===== src/rtl/vedic_mac_acc_pkg.sv =====
// Shared definitions for the Vedic multiply-accumulate stage.
package vedic_mac_acc_pkg;

    localparam int OP_W   = 16;
    localparam int PROD_W = 32;

    typedef enum logic [1:0] {
        ST_IDLE  = 2'd0,
        ST_ACC   = 2'd1,
        ST_DRAIN = 2'd2,
        ST_DONE  = 2'd3
    } state_e;

endpackage


===== src/rtl/vedic_16x16.sv =====
// Combinational 16x16 unsigned multiplier built from the Urdhva Tiryagbhyam
// (vertical and crosswise) scheme: 2x2 cells composed into 4x4, 8x8 and 16x16.
module vedic_16x16 (
    input  logic [15:0] a,
    input  logic [15:0] b,
    output logic [31:0] c
);

    function automatic logic [3:0] v2(input logic [1:0] x, input logic [1:0] y);
        logic [3:0] r;
        logic       p00, p01, p10, p11, c1;
        p00  = x[0] & y[0];
        p10  = x[1] & y[0];
        p01  = x[0] & y[1];
        p11  = x[1] & y[1];
        c1   = p10 & p01;
        r[0] = p00;
        r[1] = p10 ^ p01;
        r[2] = p11 ^ c1;
        r[3] = p11 & c1;
        return r;
    endfunction

    function automatic logic [7:0] v4(input logic [3:0] x, input logic [3:0] y);
        logic [3:0] q0, q1, q2, q3;
        q0 = v2(x[1:0], y[1:0]);
        q1 = v2(x[3:2], y[1:0]);
        q2 = v2(x[1:0], y[3:2]);
        q3 = v2(x[3:2], y[3:2]);
        return {q3, q0} + {2'b00, q1, 2'b00} + {2'b00, q2, 2'b00};
    endfunction

    function automatic logic [15:0] v8(input logic [7:0] x, input logic [7:0] y);
        logic [7:0] q0, q1, q2, q3;
        q0 = v4(x[3:0], y[3:0]);
        q1 = v4(x[7:4], y[3:0]);
        q2 = v4(x[3:0], y[7:4]);
        q3 = v4(x[7:4], y[7:4]);
        return {q3, q0} + {4'h0, q1, 4'h0} + {4'h0, q2, 4'h0};
    endfunction

    // Combine the four 8x8 partial products into the full 32-bit product.
    always_comb begin
        logic [15:0] q0, q1, q2, q3;
        q0 = v8(a[7:0],  b[7:0]);
        q1 = v8(a[15:8], b[7:0]);
        q2 = v8(a[7:0],  b[15:8]);
        q3 = v8(a[15:8], b[15:8]);
        c  = {q3, q0} + {8'h00, q1, 8'h00} + {8'h00, q2, 8'h00};
    end

endmodule


===== src/rtl/vedic_mac_acc.sv =====
// Sequential multiply-accumulate: streams a programmed number of 16-bit
// operand pairs through vedic_16x16, registers each product and sums the
// products into a wide wrapping accumulator with a sticky overflow flag.
module vedic_mac_acc
    import vedic_mac_acc_pkg::*;
#(
    parameter int ACC_W = 40,
    parameter int LEN_W = 8
) (
    input  logic              clk,
    input  logic              rst,
    input  logic              start,
    input  logic [LEN_W-1:0]  len,
    output logic              busy,
    input  logic              in_valid,
    output logic              in_ready,
    input  logic [OP_W-1:0]   in_a,
    input  logic [OP_W-1:0]   in_b,
    output logic              out_valid,
    input  logic              out_ready,
    output logic [ACC_W-1:0]  out_acc,
    output logic              out_ovf
);

    state_e             state_q;
    logic [LEN_W-1:0]   remaining_q;
    logic [PROD_W-1:0]  p_q;
    logic               p_vld_q;
    logic [ACC_W-1:0]   acc_q;
    logic [ACC_W-1:0]   acc_d;
    logic               ovf_q;
    logic               ovf_d;
    logic [PROD_W-1:0]  prod;
    logic [ACC_W:0]     sum;
    logic               xfer;

    // The multiplier feeds p_q directly; nothing else sits between them.
    vedic_16x16 u_mult (
        .a (in_a),
        .b (in_b),
        .c (prod)
    );

    assign busy      = (state_q != ST_IDLE);
    assign in_ready  = (state_q == ST_ACC) && (remaining_q != '0);
    assign out_valid = (state_q == ST_DONE);
    assign out_acc   = acc_q;
    assign out_ovf   = ovf_q;
    assign xfer      = in_valid && in_ready;

    // Add the pending product one cycle after it was captured; the extra top bit catches the carry.
    always_comb begin
        sum   = {1'b0, acc_q} + {{(ACC_W + 1 - PROD_W){1'b0}}, p_q};
        acc_d = acc_q;
        ovf_d = ovf_q;
        if (p_vld_q) begin
            acc_d = sum[ACC_W-1:0];
            ovf_d = ovf_q | sum[ACC_W];
        end
    end

    // Control FSM, term counter, product register and accumulator.
    always_ff @(posedge clk) begin
        if (rst) begin
            state_q     <= ST_IDLE;
            remaining_q <= '0;
            p_q         <= '0;
            p_vld_q     <= 1'b0;
            acc_q       <= '0;
            ovf_q       <= 1'b0;
        end else begin
            acc_q   <= acc_d;
            ovf_q   <= ovf_d;
            p_vld_q <= 1'b0;
            case (state_q)
                ST_IDLE: begin
                    if (start) begin
                        remaining_q <= len;
                        acc_q       <= '0;
                        ovf_q       <= 1'b0;
                        p_vld_q     <= 1'b0;
                        state_q     <= (len == '0) ? ST_DONE : ST_ACC;
                    end
                end
                ST_ACC: begin
                    if (xfer) begin
                        p_q         <= prod;
                        p_vld_q     <= 1'b1;
                        remaining_q <= remaining_q - LEN_W'(1);
                        if (remaining_q == LEN_W'(1)) begin
                            state_q <= ST_DRAIN;
                        end
                    end
                end
                ST_DRAIN: begin
                    state_q <= ST_DONE;
                end
                ST_DONE: begin
                    if (out_ready) begin
                        state_q <= ST_IDLE;
                    end
                end
                default: begin
                    state_q <= ST_IDLE;
                end
            endcase
        end
    end

endmodule


===== config.mk =====
export PLATFORM = ihp-sg13g2
export DESIGN_NAME = vedic_mac_acc
export DESIGN_NICKNAME = d
export VERILOG_FILES = /design/src/rtl/vedic_mac_acc_pkg.sv /design/src/rtl/vedic_16x16.sv /design/src/rtl/vedic_mac_acc.sv
export SDC_FILE = /design/constraint.sdc
export NUM_CORES = 1
export LEC_CHECK = 0
export ABC_CLOCK_PERIOD_IN_PS = 10800
export BUFFER_PORTS_ARGS = -buffer_cell sg13g2_buf_2
export CORE_MARGIN = 20
export CORE_UTILIZATION = 50
export CTS_BUF_LIST = sg13g2_buf_4
export DETAILED_ROUTE_END_ITERATION = 8
export GPL_TIMING_DRIVEN = 1
export HOLD_SLACK_MARGIN = 0.08
export PLACE_DENSITY = 0.66
export REMOVE_ABC_BUFFERS = 1
export SETUP_SLACK_MARGIN = 0.05
export SLEW_MARGIN = 10
export SYNTH_ARGS = -nofsm -noshare
export SYNTH_HDL_FRONTEND = slang
export SYNTH_HIERARCHICAL = 1
export SYNTH_SLANG_ARGS = --single-unit
export TNS_END_PERCENT = 30

===== constraint.sdc =====
create_clock -name clk -period 10.8 [get_ports clk]
set_input_delay 1.08 -clock clk [delete_from_list [all_inputs] [get_ports clk]]
set_output_delay 1.08 -clock clk [all_outputs]
set_load 0.005 [all_outputs]

# After elaboration in Yosys (flattened, before gate mapping)
# Cells that the tools add are included.
# totals
out_inout_bits	44
wordCells	599
in_bits	45
regBits	84
# op_classes
n_bitwise	514
reduce_logical	11
mux	16
n_addsub	44
eq_ne	8
# ops
cell	count
$and A1 B1 Y1	384
$add A8 B6 Y8	32
$add A16 B12 Y16	8
$xor A1 B1 Y1	128
$mux W40	3
$add A32 B24 Y32	2
$add A40 B32 Y41	1
$mux W8	2
$pmux W8 S2	1
$mux W2	5
$eq A8 B1 Y1 const B	1
$logic_not A8 Y1	1
$pmux W2 S4	1
$reduce_bool A8 Y1	1
$sub A8 B1 Y8 const B	1
$eq A2 B2 Y1 const B	2
$mux W1	4
$ne A2 B1 Y1 const B	2
$ne A2 B2 Y1 const B	2
$reduce_and A4 Y1	1
$reduce_bool A2 Y1	2
$reduce_and A3 Y1	1
$eq A2 B1 Y1 const B	1
$logic_and A1 B1 Y1	2
5 further kinds	5

# Longest topological paths before layout
# Gate-level depths: netlist of the first run.
# depth
depth_word	9
ltp_mapped	39
mapped_depth_nobuf	26

# By module
# Netlist of the first run, hierarchy kept.
# modules_own_cells
module	cells_each	area_per_inst_um2	seq_area_each_um2	n_inst
vedic_16x16	2757	27426.8	0.0	1
vedic_mac_acc	756	10521.2	4115.1	1

# Worst setup path before layout of the first run
# No wires, ideal clock.
# synth_path
path_type	input port to flip-flop
from	in in_a[3]
to	reg p_q[30]
required_time_ps	10674
arrival_ps	5045
stages	34
setup_slack_ps	5628
cell_sequence	buf_8 and2_1 buf_4 a21o_1 a221oi_1 xnor2_1 nand3_1 mux2_2 a221oi_1 buf_4 a221oi_1 buf_4 or4_1 a22oi_1 buf_4 a22oi_1 a22oi_1 buf_8 mux2_1 a221oi_1 a21oi_1 or2_1 a221oi_1 buf_4 and3_1 o21ai_1 o21ai_1 buf_4 a21oi_2 a221oi_1 or3_2 xnor2_1 nand2_1 a21oi_1
# synth_via
elab_chain_len	9
word_cells_on_any_way	62
classes_between	add/sub (14); bitwise (48)
# synth_lines
element	line_no	source
start: declaration	vedic_mac_acc.sv:17	input logic [OP_W-1:0] in_a,
$and A1 B1 Y1	vedic_16x16.sv:13	p10 = x[1] & y[0];
$and A1 B1 Y1	vedic_16x16.sv:16	c1 = p10 & p01;
$xor A1 B1 Y1 / $and A1 B1 Y1 (equally long branches)	vedic_16x16.sv:19, vedic_16x16.sv:20	
$add A8 B6 Y8 (2 in a row)	vedic_16x16.sv:30	return {q3, q0} + {2'b00, q1, 2'b00} + {2'b00, q2, 2'b00};
$add A16 B12 Y16 (2 in a row)	vedic_16x16.sv:39	return {q3, q0} + {4'h0, q1, 4'h0} + {4'h0, q2, 4'h0};
$add A32 B24 Y32	vedic_16x16.sv:49	c = {q3, q0} + {8'h00, q1, 8'h00} + {8'h00, q2, 8'h00};
$add A32 B24 Y32 (*)	vedic_16x16.sv:49	
via prod[30]	vedic_mac_acc.sv:33	logic [PROD_W-1:0] prod;
end signal: assignment	vedic_mac_acc.sv:87	p_q <= prod;
end: declaration	vedic_mac_acc.sv:27	logic [PROD_W-1:0] p_q;
# The timed path passes the listed nets; every way through them passes the cells marked *.
# A chain may end at the register's enable or synchronous reset.

# Final worst setup path of the first run
# layout_path
from	in in_a[2]
to	reg p_q[31]
# layout_via
elab_chain_len	9
word_cells_on_any_way	62
classes_between	add/sub (14); bitwise (48)
# layout_lines
element	line_no	source
$and A1 B1 Y1	vedic_16x16.sv:14	p01 = x[0] & y[1];
$and A1 B1 Y1	vedic_16x16.sv:16	
$xor A1 B1 Y1 / $and A1 B1 Y1 (equally long branches)	vedic_16x16.sv:19, vedic_16x16.sv:20	
$add A8 B6 Y8 (2 in a row)	vedic_16x16.sv:30	
$add A16 B12 Y16 (2 in a row)	vedic_16x16.sv:39	
$add A32 B24 Y32	vedic_16x16.sv:49	
$add A32 B24 Y32 (*)	vedic_16x16.sv:49	
via prod[31]	vedic_mac_acc.sv:33	
# Marked as above.

==> reports/qor.yml, run 1 <==
run_status:
  status: "finished, violations left"
  violations: "fanout limit"
floorplan:
  rows: 72
  dieArea_sq_um: 99500
  die_w_um: 316
  initial_core_util_pct: 50.7
  fp.coreArea_sq_um: 74900
  fp.dieH_um: 316
  taps: 0
  io_pins: 89
power:
  pwr-share-comb_pct: 71.4
  power.total_mw: 2.23
  vdd_drop_max_uv: 1710
  seqPwrFrac_pct: 22.3
  p_clk_share_pct: 6.2
  p_per_area_nw_per_um2: 59.6
  p_int_mw: 1.18
  p_leak_nw: 2450
  switching_share_pct: 47.1
  power.switching_mw: 1.05
layout:
  nFillCells: 4734
  final_area_sq_um: 37400
  n_antenna_cell: 0
  layout.nets: 3581
  layoutNonFillerInstCount: 3546
  area_growth_pct: -1.54
  drive_above_1_share_pct: 4.43
  final_common_cell: "nand2_1"
  final_cell_mix: "nand2_1 (489), nor2_1 (316), a21oi_1 (302)"
critical_path:
  reg2reg_from: "out_acc[1]"
  cpPeakStageDelay_ps: 390
  setup.worst_path.start: "in_a[2]"
  required_ps: 10990
  path_max_fanout: 8
  ff2ff_setup_slack_ps: 8320
  r2r_cells: 11
  cp.arrival_ps: 6680
  endpoint_kind: "flop"
  slowest_stage: "a221oi_1"
  start_kind: "input port"
  r2r_end: "out_acc[28]"
  path_class: "in -> reg"
  timing.critical_path.to: "p_q[31]"
detailed_routing:
  via_count: 24700
  routed-wl-metal3_um: 38700
  drc: 0
  ant_nets: 0
  viasPerCell: 6.98
  routed_wl_um: 91500
  metal2Wirelength_um: 43400
  drt_pre_antenna_iters: 5
  first_iter_violations: 2300
  route.metal4.wl_um: 9090
  wl_per_cell_um: 25.8
placed_design:
  io_buffers: 88
  dp_hpwl_um: 77700
  place_inst: 3517
  place.gp.congestion: 0.547
  place_ws_ps: 4070
  placed_area_sq_um: 37100
timing:
  tns_ps: 0
  fin_crit_sh_pct: 60.1
  fmax_ghz: 0.154
  tightest_slew_ps: 470
  finalHoldViolations: 0
  drv_fanout: 1
  drv_slew: 0
  period_needed_ps: 6490
  setup_slack_ps: 4310
  maxSlewHeadroom_pct: 81.3
  final.setup_skew_ps: 7.22
  setup_violations: 0
  rsz0062_at_grt: "no"
yosys:
  synth_warnings: 4
  synth_area_sq_um: 38000
  synth.avg_cell_area_sq_um: 10.8
  synth-seq-cells: 84
  synth-seq-area-share_pct: 10.8
  synthCells: 3513
  ys_types: 44
clocking:
  root_buffer: "buf_4"
  clock-sinks: 84
  htreeDepth: 4
  cts_made_buffers: 17
  cts_tree: "built"
  clock_latency_ps: 310
  cts_resized: 0
  postCtsSetupBuffers: 0
  cts_buffer_depth: 2
  clk_pin_slew_ps: 50
  cts_hold_buf: 0
flow_run:
  max-cap-violations: 0
grt:
  grt_max_degree: 17
  grt_pass1_wl_um: 142000
  grt_overflow: 0
  antenna_found_initial: 0
  gr-usage-all-layers_pct: 11.6
  grt_pass1_vias: 22400
worst_hold_path:
  hold_path.class: "reg -> reg"
==> final cells by class <==
cell class,instances,area (sq um),share of cell area (%)
multi-input cells,2911,29200,78.1
flip-flops and latches,84,4120,11.0
repair buffers,322,2500,6.68
inverters,116,640,1.71
tie cells,84,610,1.63
clock buffers,17,247,0.660
clock inverters,12,65.3,0.175
==> power groups by stage <==
stage	logic [mW]	clock network (mW)	registers [mW]
after global routing	1.76	0.155	0.501
final	1.59	0.139	0.498
after floorplan	1.22	0	0.498
after global placement	1.53	0	0.502
after detailed placement	1.57	0	0.504
after CTS	1.58	0.143	0.497
==> per-stage QoR <==
stage          util [%]  hold WS (ps)
3_3_place_gp       49.5           291
5_1_grt            49.9           332
3_5_place_dp       49.5           296
6_report           49.9           305
4_1_cts            49.9           311
2_1_floorplan         -           271
==> flip-flops by register name, summed over array words and instances (netlist names) <==
signal	flops
out_acc	40
p_q	32
remaining_q	8
state_q	2
out_ovf	1
p_vld_q	1
==> worst max-delay path, delay by kind of cell <==
kind	cells	cell delay, ps
xor+xnor	2	550
simple gates	6	1110
mux	1	170
compound gates	17	3470
buf+inv	2	280
==> cells in the mapped netlist <==
library cell / instances / share of area (%)
or3_1: 24 / 0.80
buf_1: 230 / 4.4
a22oi_1: 102 / 2.9
nor3_2: 2 / 0.086
or4_1: 14 / 0.54
nand2b_2: 3 / 0.11
mux2_2: 1 / 0.053
dfrbpq_1: 84 / 11
a21o_2: 1 / 0.038
nand2_1: 489 / 9.4
buf_8: 32 / 2.0
and3_1: 30 / 1.0
nor3_1: 99 / 2.4
nand3b_1: 30 / 1.0
nor4_1: 30 / 0.86
or2_1: 66 / 1.6
or2_2: 4 / 0.11
buf_16: 2 / 0.24
or3_2: 7 / 0.27
nor2b_1: 55 / 1.3
nor4_2: 7 / 0.40
buf_2: 93 / 2.2
o21ai_1: 300 / 7.2
nand2_2: 6 / 0.17
nand2b_1: 76 / 1.8
and2_1: 125 / 3.0
nor2_1: 316 / 6.0
xor2_1: 123 / 4.7
a221oi_1: 93 / 3.6
buf_4: 44 / 1.7
mux2_1: 23 / 1.1
a21o_1: 117 / 3.9
a21oi_1: 302 / 7.2
nand4_1: 70 / 2.0
inv_2: 5 / 0.096
nand3_1: 118 / 2.8
inv_1: 111 / 1.6
and4_1: 12 / 0.46
and3_2: 1 / 0.033
a21oi_2: 10 / 0.38
nor2b_2: 1 / 0.033
tiehi: 1 / 0.019
nor2_2: 4 / 0.11
xnor2_1: 250 / 9.6
==> layer usage <==
| layer | vias up | global-route usage, % | share of wire, % |
|---|---|---|---|
| Metal1 | 12000 | - | - |
| Metal5 | - | 0 | 0.26 |
| Metal2 | 11200 | 29.1 | 47 |
| Metal4 | 35 | 1.05 | 9.9 |
| Metal3 | 1521 | 17.6 | 42 |
==> how the worst min path moves through the flow <==
stage | cells past startpoint | end | from
after floorplan | 2 | p_q[31] | p_q[31]
after global placement | 2 | p_q[23] | p_q[23]
after detailed placement | 2 | p_q[23] | p_q[23]
after CTS | 2 | p_q[23] | p_q[23]
after global routing | 2 | p_q[31] | p_q[31]
final | 2 | p_q[23] | p_q[23]
==> logic make-up after synthesis <==
group	synth area share (%)
and+or+nand+nor	36.3
buffers and inverters	12.2
muxes	1.15
AOI/OAI and AO/OA	25.2
xor gates and xnor gates	14.3
DFF	10.8
other	0.0191
No activity file was read; power rests on OpenSTA's default activity.
==> run 2: changes to the inputs <==
--- a/config.mk
+++ b/config.mk
@@ -5,7 +5,8 @@
 export SDC_FILE = /design/constraint.sdc
 export NUM_CORES = 1
 export LEC_CHECK = 0
-export ABC_CLOCK_PERIOD_IN_PS = 10800
+export ABC_AREA = 1
+export ABC_CLOCK_PERIOD_IN_PS = 6100
 export BUFFER_PORTS_ARGS = -buffer_cell sg13g2_buf_2
 export CORE_MARGIN = 20
 export CORE_UTILIZATION = 50
@@ -13,7 +14,7 @@
 export DETAILED_ROUTE_END_ITERATION = 8
 export GPL_TIMING_DRIVEN = 1
 export HOLD_SLACK_MARGIN = 0.08
-export PLACE_DENSITY = 0.66
+export PLACE_DENSITY = 0.67
 export REMOVE_ABC_BUFFERS = 1
 export SETUP_SLACK_MARGIN = 0.05
 export SLEW_MARGIN = 10
==> constraint.sdc (replaced) <==
create_clock -name clk -period 6.1 [get_ports clk]
set_input_delay 0.61 -clock clk [delete_from_list [all_inputs] [get_ports clk]]
set_output_delay 0.61 -clock clk [all_outputs]
set_load 0.005 [all_outputs]
==> reports/qor.yml, run 2 <==
run_status:
  status: "finished, violations left"
  violations: "fanout limit"
worst_hold_path:
  hold_path.class: "reg -> reg"
clocking:
  htreeDepth: 4  # unchanged
  root_buffer: "buf_4"
  cts_resized: 0  # unchanged
  cts_buffer_depth: 2  # unchanged
  cts_hold_buf: 0  # unchanged
  postCtsSetupBuffers: 0  # unchanged
  cts_made_buffers: 17  # unchanged
  clock-sinks: 84  # unchanged
  cts_tree: "built"
  clk_pin_slew_ps: 50  # about the same
  clock_latency_ps: 300  # about the same
layout:
  drive_above_1_share_pct: 9.13  # +4.7 points
  layout.nets: 2576  # -28%
  area_growth_pct: 4.33
  final_cell_mix: "nand2_1 (398), xnor2_1 (242), inv_1 (236)"
  final_area_sq_um: 27200  # -27%
  n_antenna_cell: 0  # unchanged
  largest_reg_flops: 40  # unchanged
  layoutNonFillerInstCount: 2541  # -28%
  nFillCells: 3184  # -33%
  final_common_cell: "nand2_1"
grt:
  grt_pass1_vias: 13700  # -39%
  gr-usage-all-layers_pct: 8.75  # -2.9 points
  grt_max_degree: 17  # unchanged
  grt_overflow: 0  # unchanged
  antenna_found_initial: 0  # unchanged
  grt_pass1_wl_um: 78700  # -45%
placed_design:
  io_buffers: 88  # unchanged
  placed_area_sq_um: 26900  # -28%
  place.gp.congestion: 0.525  # -4.1%
  place_inst: 2512  # -29%
  dp_hpwl_um: 41700  # -46%
yosys:
  synth_warnings: 4  # unchanged
  synth_simple_gate_area_share_pct: 35.5  # -0.81 points
  yosys.area.top_type_share_pct: 15.8  # +5.0 points
  ys_types: 36  # -18%
  synth-seq-cells: 84  # unchanged
  yosys.area_share.xor_xnor_pct: 25.7  # +11 points
  synth_comb_area_leader: "simple AND/OR/NAND/NOR gates"
  synth.avg_cell_area_sq_um: 11.1  # +3.1%
  synth-seq-area-share_pct: 15.8  # +5.0 points
  synth_area_sq_um: 26000  # -31%
  yosys.area.top_type: "dfrbpq_1"
  yosys.cell_count.top_type: "nand2_1"
  muxShareOfSynthArea_pct: 0  # -1.2 points
  synthCells: 2338  # -33%
  synth-compound-area-share_pct: 13.2  # -12 points
  ys.flop_type: "dfrbpq_1"
  netlist_top_cells_area: "dfrbpq_1 (16%), xnor2_1 (13%), xor2_1 (12%)"
  synth_commonest_cells: "nand2_1 (398), xnor2_1 (242), inv_1 (224)"
critical_path:
  start_kind: "input port"
  slowest_stage: "buf_1"
  path_max_fanout: 8  # unchanged
  path_class: "in -> reg"
  endpoint_kind: "flop"
  cp.arrival_ps: 4870  # -1810 ps
  cpPeakStageDelay_ps: 210  # -180 ps
  required_ps: 6270  # -4720 ps
  timing.critical_path.mode_cell: "nand2_2"
detailed_routing:
  routed_wl_um: 47600  # -48%
  drt_pre_antenna_iters: 4  # -1
  ant_nets: 0  # unchanged
  via_count: 13900  # -44%
  viasPerCell: 5.46  # -22%
  wl_per_cell_um: 18.7  # -27%
  drc: 0  # unchanged
  first_iter_violations: 570  # -75%
timing:
  maxSlewHeadroom_pct: 82.6  # +1.4 points
  tightest_slew_ps: 435  # -34.6 ps
  setup_violations: 0  # unchanged
  period_needed_ps: 4700
  drv_slew: 0  # unchanged
  drv_fanout: 1  # unchanged
  fin_crit_sh_pct: 77.1
  final.setup_skew_ps: 8.93  # +1.71 ps
  rsz0062_at_grt: "no"
  finalHoldViolations: 0  # unchanged
  fmax_ghz: 0.213
  tns_ps: 0  # unchanged
floorplan:
  fp.dieH_um: 268  # -15%
  dieArea_sq_um: 71900  # -28%
  fp.coreArea_sq_um: 50800  # -32%
  die_w_um: 268  # -15%
  initial_core_util_pct: 51.2  # +0.51 points
  rows: 59  # -18%
  io_pins: 89  # unchanged
  taps: 0  # unchanged
power:
  vdd_drop_max_uv: 5050  # +200%
  p_leak_nw: 1560  # -36%
  p_per_area_nw_per_um2: 145  # +140%
flow_run:
  max-cap-violations: 0  # unchanged
## run 2: metrics by stage
stage	power, mW	worst slack [ps]	utilization (%)	hold slack, ps
6_report	3.93	1400	53.4	301
3_5_place_dp	3.71	1100	52.8	294
3_3_place_gp	3.65	1280	52.8	285
4_1_cts	3.95	1430	53.4	308
2_1_floorplan	3.27	2070	-	278
5_1_grt	4.31	898	53.4	322
## run 2: layout make-up
class | instances | area, sq um | share of cell area (%)
Clock buffer | 17 | 247 | 0.908
Sequential cell | 84 | 4120 | 15.1
Timing Repair Buffer | 182 | 1480 | 5.45
Inverter | 231 | 1270 | 4.69
Clock inverter | 12 | 65.3 | 0.240
Multi-Input combinational cell | 1931 | 19400 | 71.3
Tie cell | 84 | 610 | 2.24
## run 2: routing by layer
metal   wire length [um]  up-vias  GRT usage, %
Metal1                 -     7722             -
Metal2             25000     5962          21.1
Metal3             21600      192          14.5
Metal4              1010        0        0.0358
Metal5                 0        -             0
## run 2: report_power, final
part           internal, mW  switching, mW  total (mW)
clock network         0.108          0.127       0.236
logic                  1.24           1.59        2.83
registers             0.833         0.0322       0.865
total                  2.18           1.75        3.93
## run 2: critical path: cells and delay by family
family,cells,cell delay [ps]
buffers and inverters,3,440
xor gates and xnor gates,9,1270
AOI/OAI and AO/OA,7,660
and+or+nand+nor,23,1880
## run 2: cells by family (layout without fill, tap and decap cells)
logic type / after synthesis / count (layout)
xor+xnor: 461 / 461
other cells: 1 / 84
compound gates: 359 / 359
flops: 84 / 84
simple gates: 1111 / 1111
buf+inv: 322 / 442
## run 2: worst paths after layout
check / start / endpoint / slack (ps) / cells past startpoint
min: out_ovf / out_ovf / 300 / 2
max: in_b[1] / p_q[30] / 1400 / 42
min reg2reg: out_ovf / out_ovf / 300 / 2
max reg2reg: out_acc[0] / out_acc[38] / 3720 / 29
==> run 3: changes to the inputs <==
--- a/config.mk
+++ b/config.mk
@@ -6,7 +6,7 @@
 export NUM_CORES = 1
 export LEC_CHECK = 0
 export ABC_AREA = 1
-export ABC_CLOCK_PERIOD_IN_PS = 6100
+export ABC_CLOCK_PERIOD_IN_PS = 4900
 export BUFFER_PORTS_ARGS = -buffer_cell sg13g2_buf_2
 export CORE_MARGIN = 20
 export CORE_UTILIZATION = 50
==> constraint.sdc (replaced) <==
create_clock -name clk -period 4.9 [get_ports clk]
set_input_delay 0.49 -clock clk [delete_from_list [all_inputs] [get_ports clk]]
set_output_delay 0.49 -clock clk [all_outputs]
set_load 0.005 [all_outputs]
==> reports/qor.yml, run 3 (synthesis results as in run 2) <==
grt:
  grt_pass1_wl_um: 78100  # -0.74%
  gr-usage-all-layers_pct: 8.67  # -0.080 points
  grt_pass1_vias: 13600  # -0.89%
  grt_max_degree: 17  # unchanged
  grt_overflow: 0  # unchanged
  antenna_found_initial: 0  # unchanged
critical_path:
  path_max_fanout: 8  # unchanged
  cp.arrival_ps: 4540  # -330 ps
  cp_num_buf_inv: 3  # unchanged
  timing.critical_path.mode_cell: "nand2_2"
  start_kind: "input port"
  cp_top_family: "simple AND/OR/NAND/NOR gates"
  reg2reg_from: "out_acc[0]"
  r2r_end: "out_acc[38]"
  ff2ff_setup_slack_ps: 2490  # -1230 ps
  cpPeakStageDelay_ps: 230  # +20 ps
  slowest_stage: "o21ai_1"
  timing.critical_path.to: "p_q[30]"
  path_class: "in -> reg"
  setup.worst_path.start: "in_b[0]"
  crit_cells: 44  # +4.8%
  required_ps: 5070  # -1200 ps
  r2r_cells: 29  # unchanged
  endpoint_kind: "flop"
timing:
  fin_crit_sh_pct: 89.0
  final.setup_skew_ps: 6.85  # -2.08 ps
  tns_ps: 0  # unchanged
  drv_fanout: 1  # unchanged
  fmax_ghz: 0.229
  period_needed_ps: 4360
  setup_violations: 0  # unchanged
  maxSlewHeadroom_pct: 82.2  # -0.39 points
  drv_slew: 0  # unchanged
  finalHoldViolations: 0  # unchanged
  rsz0062_at_grt: "no"
  tightest_slew_ps: 445  # +9.70 ps
power:
  vdd_drop_max_uv: 8140  # +61%
  p_per_area_nw_per_um2: 181  # +25%
  power.total_mw: 4.92  # +25%
  seqPwrFrac_pct: 21.9  # about the same
  power.switching_mw: 2.20  # +25%
  p_leak_nw: 1550  # -0.90%
  pwr-share-comb_pct: 72.1  # about the same
  p_clk_share_pct: 6.0  # about the same
  switching_share_pct: 44.7  # +0.070 points
  p_int_mw: 2.72  # +25%
layout:
  layoutNonFillerInstCount: 2546  # +0.20%
  area_growth_pct: 4.52
  final_core_util_pct: 53.5  # +0.10 points
  n_antenna_cell: 0  # unchanged
  final_common_cell: "nand2_1"
  drive_above_1_share_pct: 9.39  # +0.26 points
  seq_area_sq_um: 4120  # unchanged
  nFillCells: 3205  # +0.66%
  largest_reg_flops: 40  # unchanged
  final_cell_mix: "nand2_1 (397), xnor2_1 (242), inv_1 (236)"
  layout.nets: 2581  # +0.19%
  final_area_sq_um: 27200  # +0.19%
  multi_input_area_sq_um: 19400  # about the same
detailed_routing:
  routed-wl-metal3_um: 21200  # -1.8%
  metal2Wirelength_um: 24900  # about the same
  drt_pre_antenna_iters: 4  # unchanged
  first_iter_violations: 520  # -8.8%
  wl_per_cell_um: 18.7  # -0.16%
  ant_nets: 0  # unchanged
  drc: 0  # unchanged
  viasPerCell: 5.45  # -0.20%
  via_count: 13900  # -0.0072%
  routed_wl_um: 47600  # about the same
  route.metal4.wl_um: 1410  # +40%
clocking:
  clk_pin_slew_ps: 50  # about the same
  cts_made_buffers: 17  # unchanged
  cts_buffer_depth: 2  # unchanged
  cts_tree: "built"
  clock-sinks: 84  # unchanged
  htreeDepth: 4  # unchanged
  root_buffer: "buf_4"
  clock_latency_ps: 300  # about the same
floorplan:
  fp.dieH_um: 268  # unchanged
  die_w_um: 268  # unchanged
  dieArea_sq_um: 71900  # unchanged
  taps: 0  # unchanged
  rows: 59  # unchanged
  initial_core_util_pct: 51.2  # unchanged
  io_pins: 89  # unchanged
  fp.coreArea_sq_um: 50800  # unchanged
placed_design:
  placed_area_sq_um: 26900  # about the same
  place_inst: 2513  # +0.040%
  place.gp.congestion: 0.521  # -0.74%
  dp_hpwl_um: 41800  # +0.27%
  io_buffers: 88  # unchanged
flow_run:
  max-cap-violations: 0  # unchanged
run_status:
  status: "finished, violations left"
  violations: "fanout limit"
worst_hold_path:
  hold_path.class: "reg -> reg"
[run 3: layout make-up]
cell class / instances / share of cell area, %
clock inverters: 12 / 0.240
tie cells: 84 / 2.24
inverters: 231 / 4.68
multi-input cells: 1931 / 71.2
repair buffers: 187 / 5.61
flip-flops and latches: 84 / 15.1
clock buffers: 17 / 0.907
[run 3: worst min-delay path, delay by kind of cell (launching register included)]
| family | cells | cell delay, ps |
|---|---|---|
| flip-flops | 1 | 180 |
| AO/OA/AOI/OAI | 1 | 50 |
| buffers and inverters | 1 | 30 |
[run 3: power by group through the flow]
stage,Combinational (mW),Clock [mW],Sequential (mW)
final,3.55,0.294,1.08
after global routing,3.99,0.330,1.09
after CTS,3.54,0.302,1.08
after detailed placement,3.54,0,1.09
after global placement,3.45,0,1.09
after floorplan,2.99,0,1.08
[run 3: how the worst min path moves through the flow]
stage / start / end / cells past startpoint
6_report: out_ovf / out_ovf / 2
2_1_floorplan: p_q[28] / p_q[28] / 2
4_1_cts: out_ovf / out_ovf / 2
3_5_place_dp: out_ovf / out_ovf / 2
3_3_place_gp: out_ovf / out_ovf / 2
5_1_grt: p_q[5] / p_q[5] / 2
[run 3: layer usage]
layer   part of all wire, %  GRT usage, %
Metal5                0.034             0
Metal4                  3.0        0.0656
Metal2                   52          21.0
Metal3                   45          14.3
[run 3: timing repair]
action,4_1_cts,5_1_grt
hold buffers,0,0
hold endpoints to repair,0,0
resized for setup,0,5
setup buffers,0,4
setup endpoints to repair,0,6
[run 3: per-stage QoR]
stage | hold slack, ps | setup slack [ps]
after floorplan | 278 | 990
after global placement | 285 | 367
after detailed placement | 293 | 140
after CTS | 307 | 455
after global routing | 329 | 32.4
final | 299 | 539
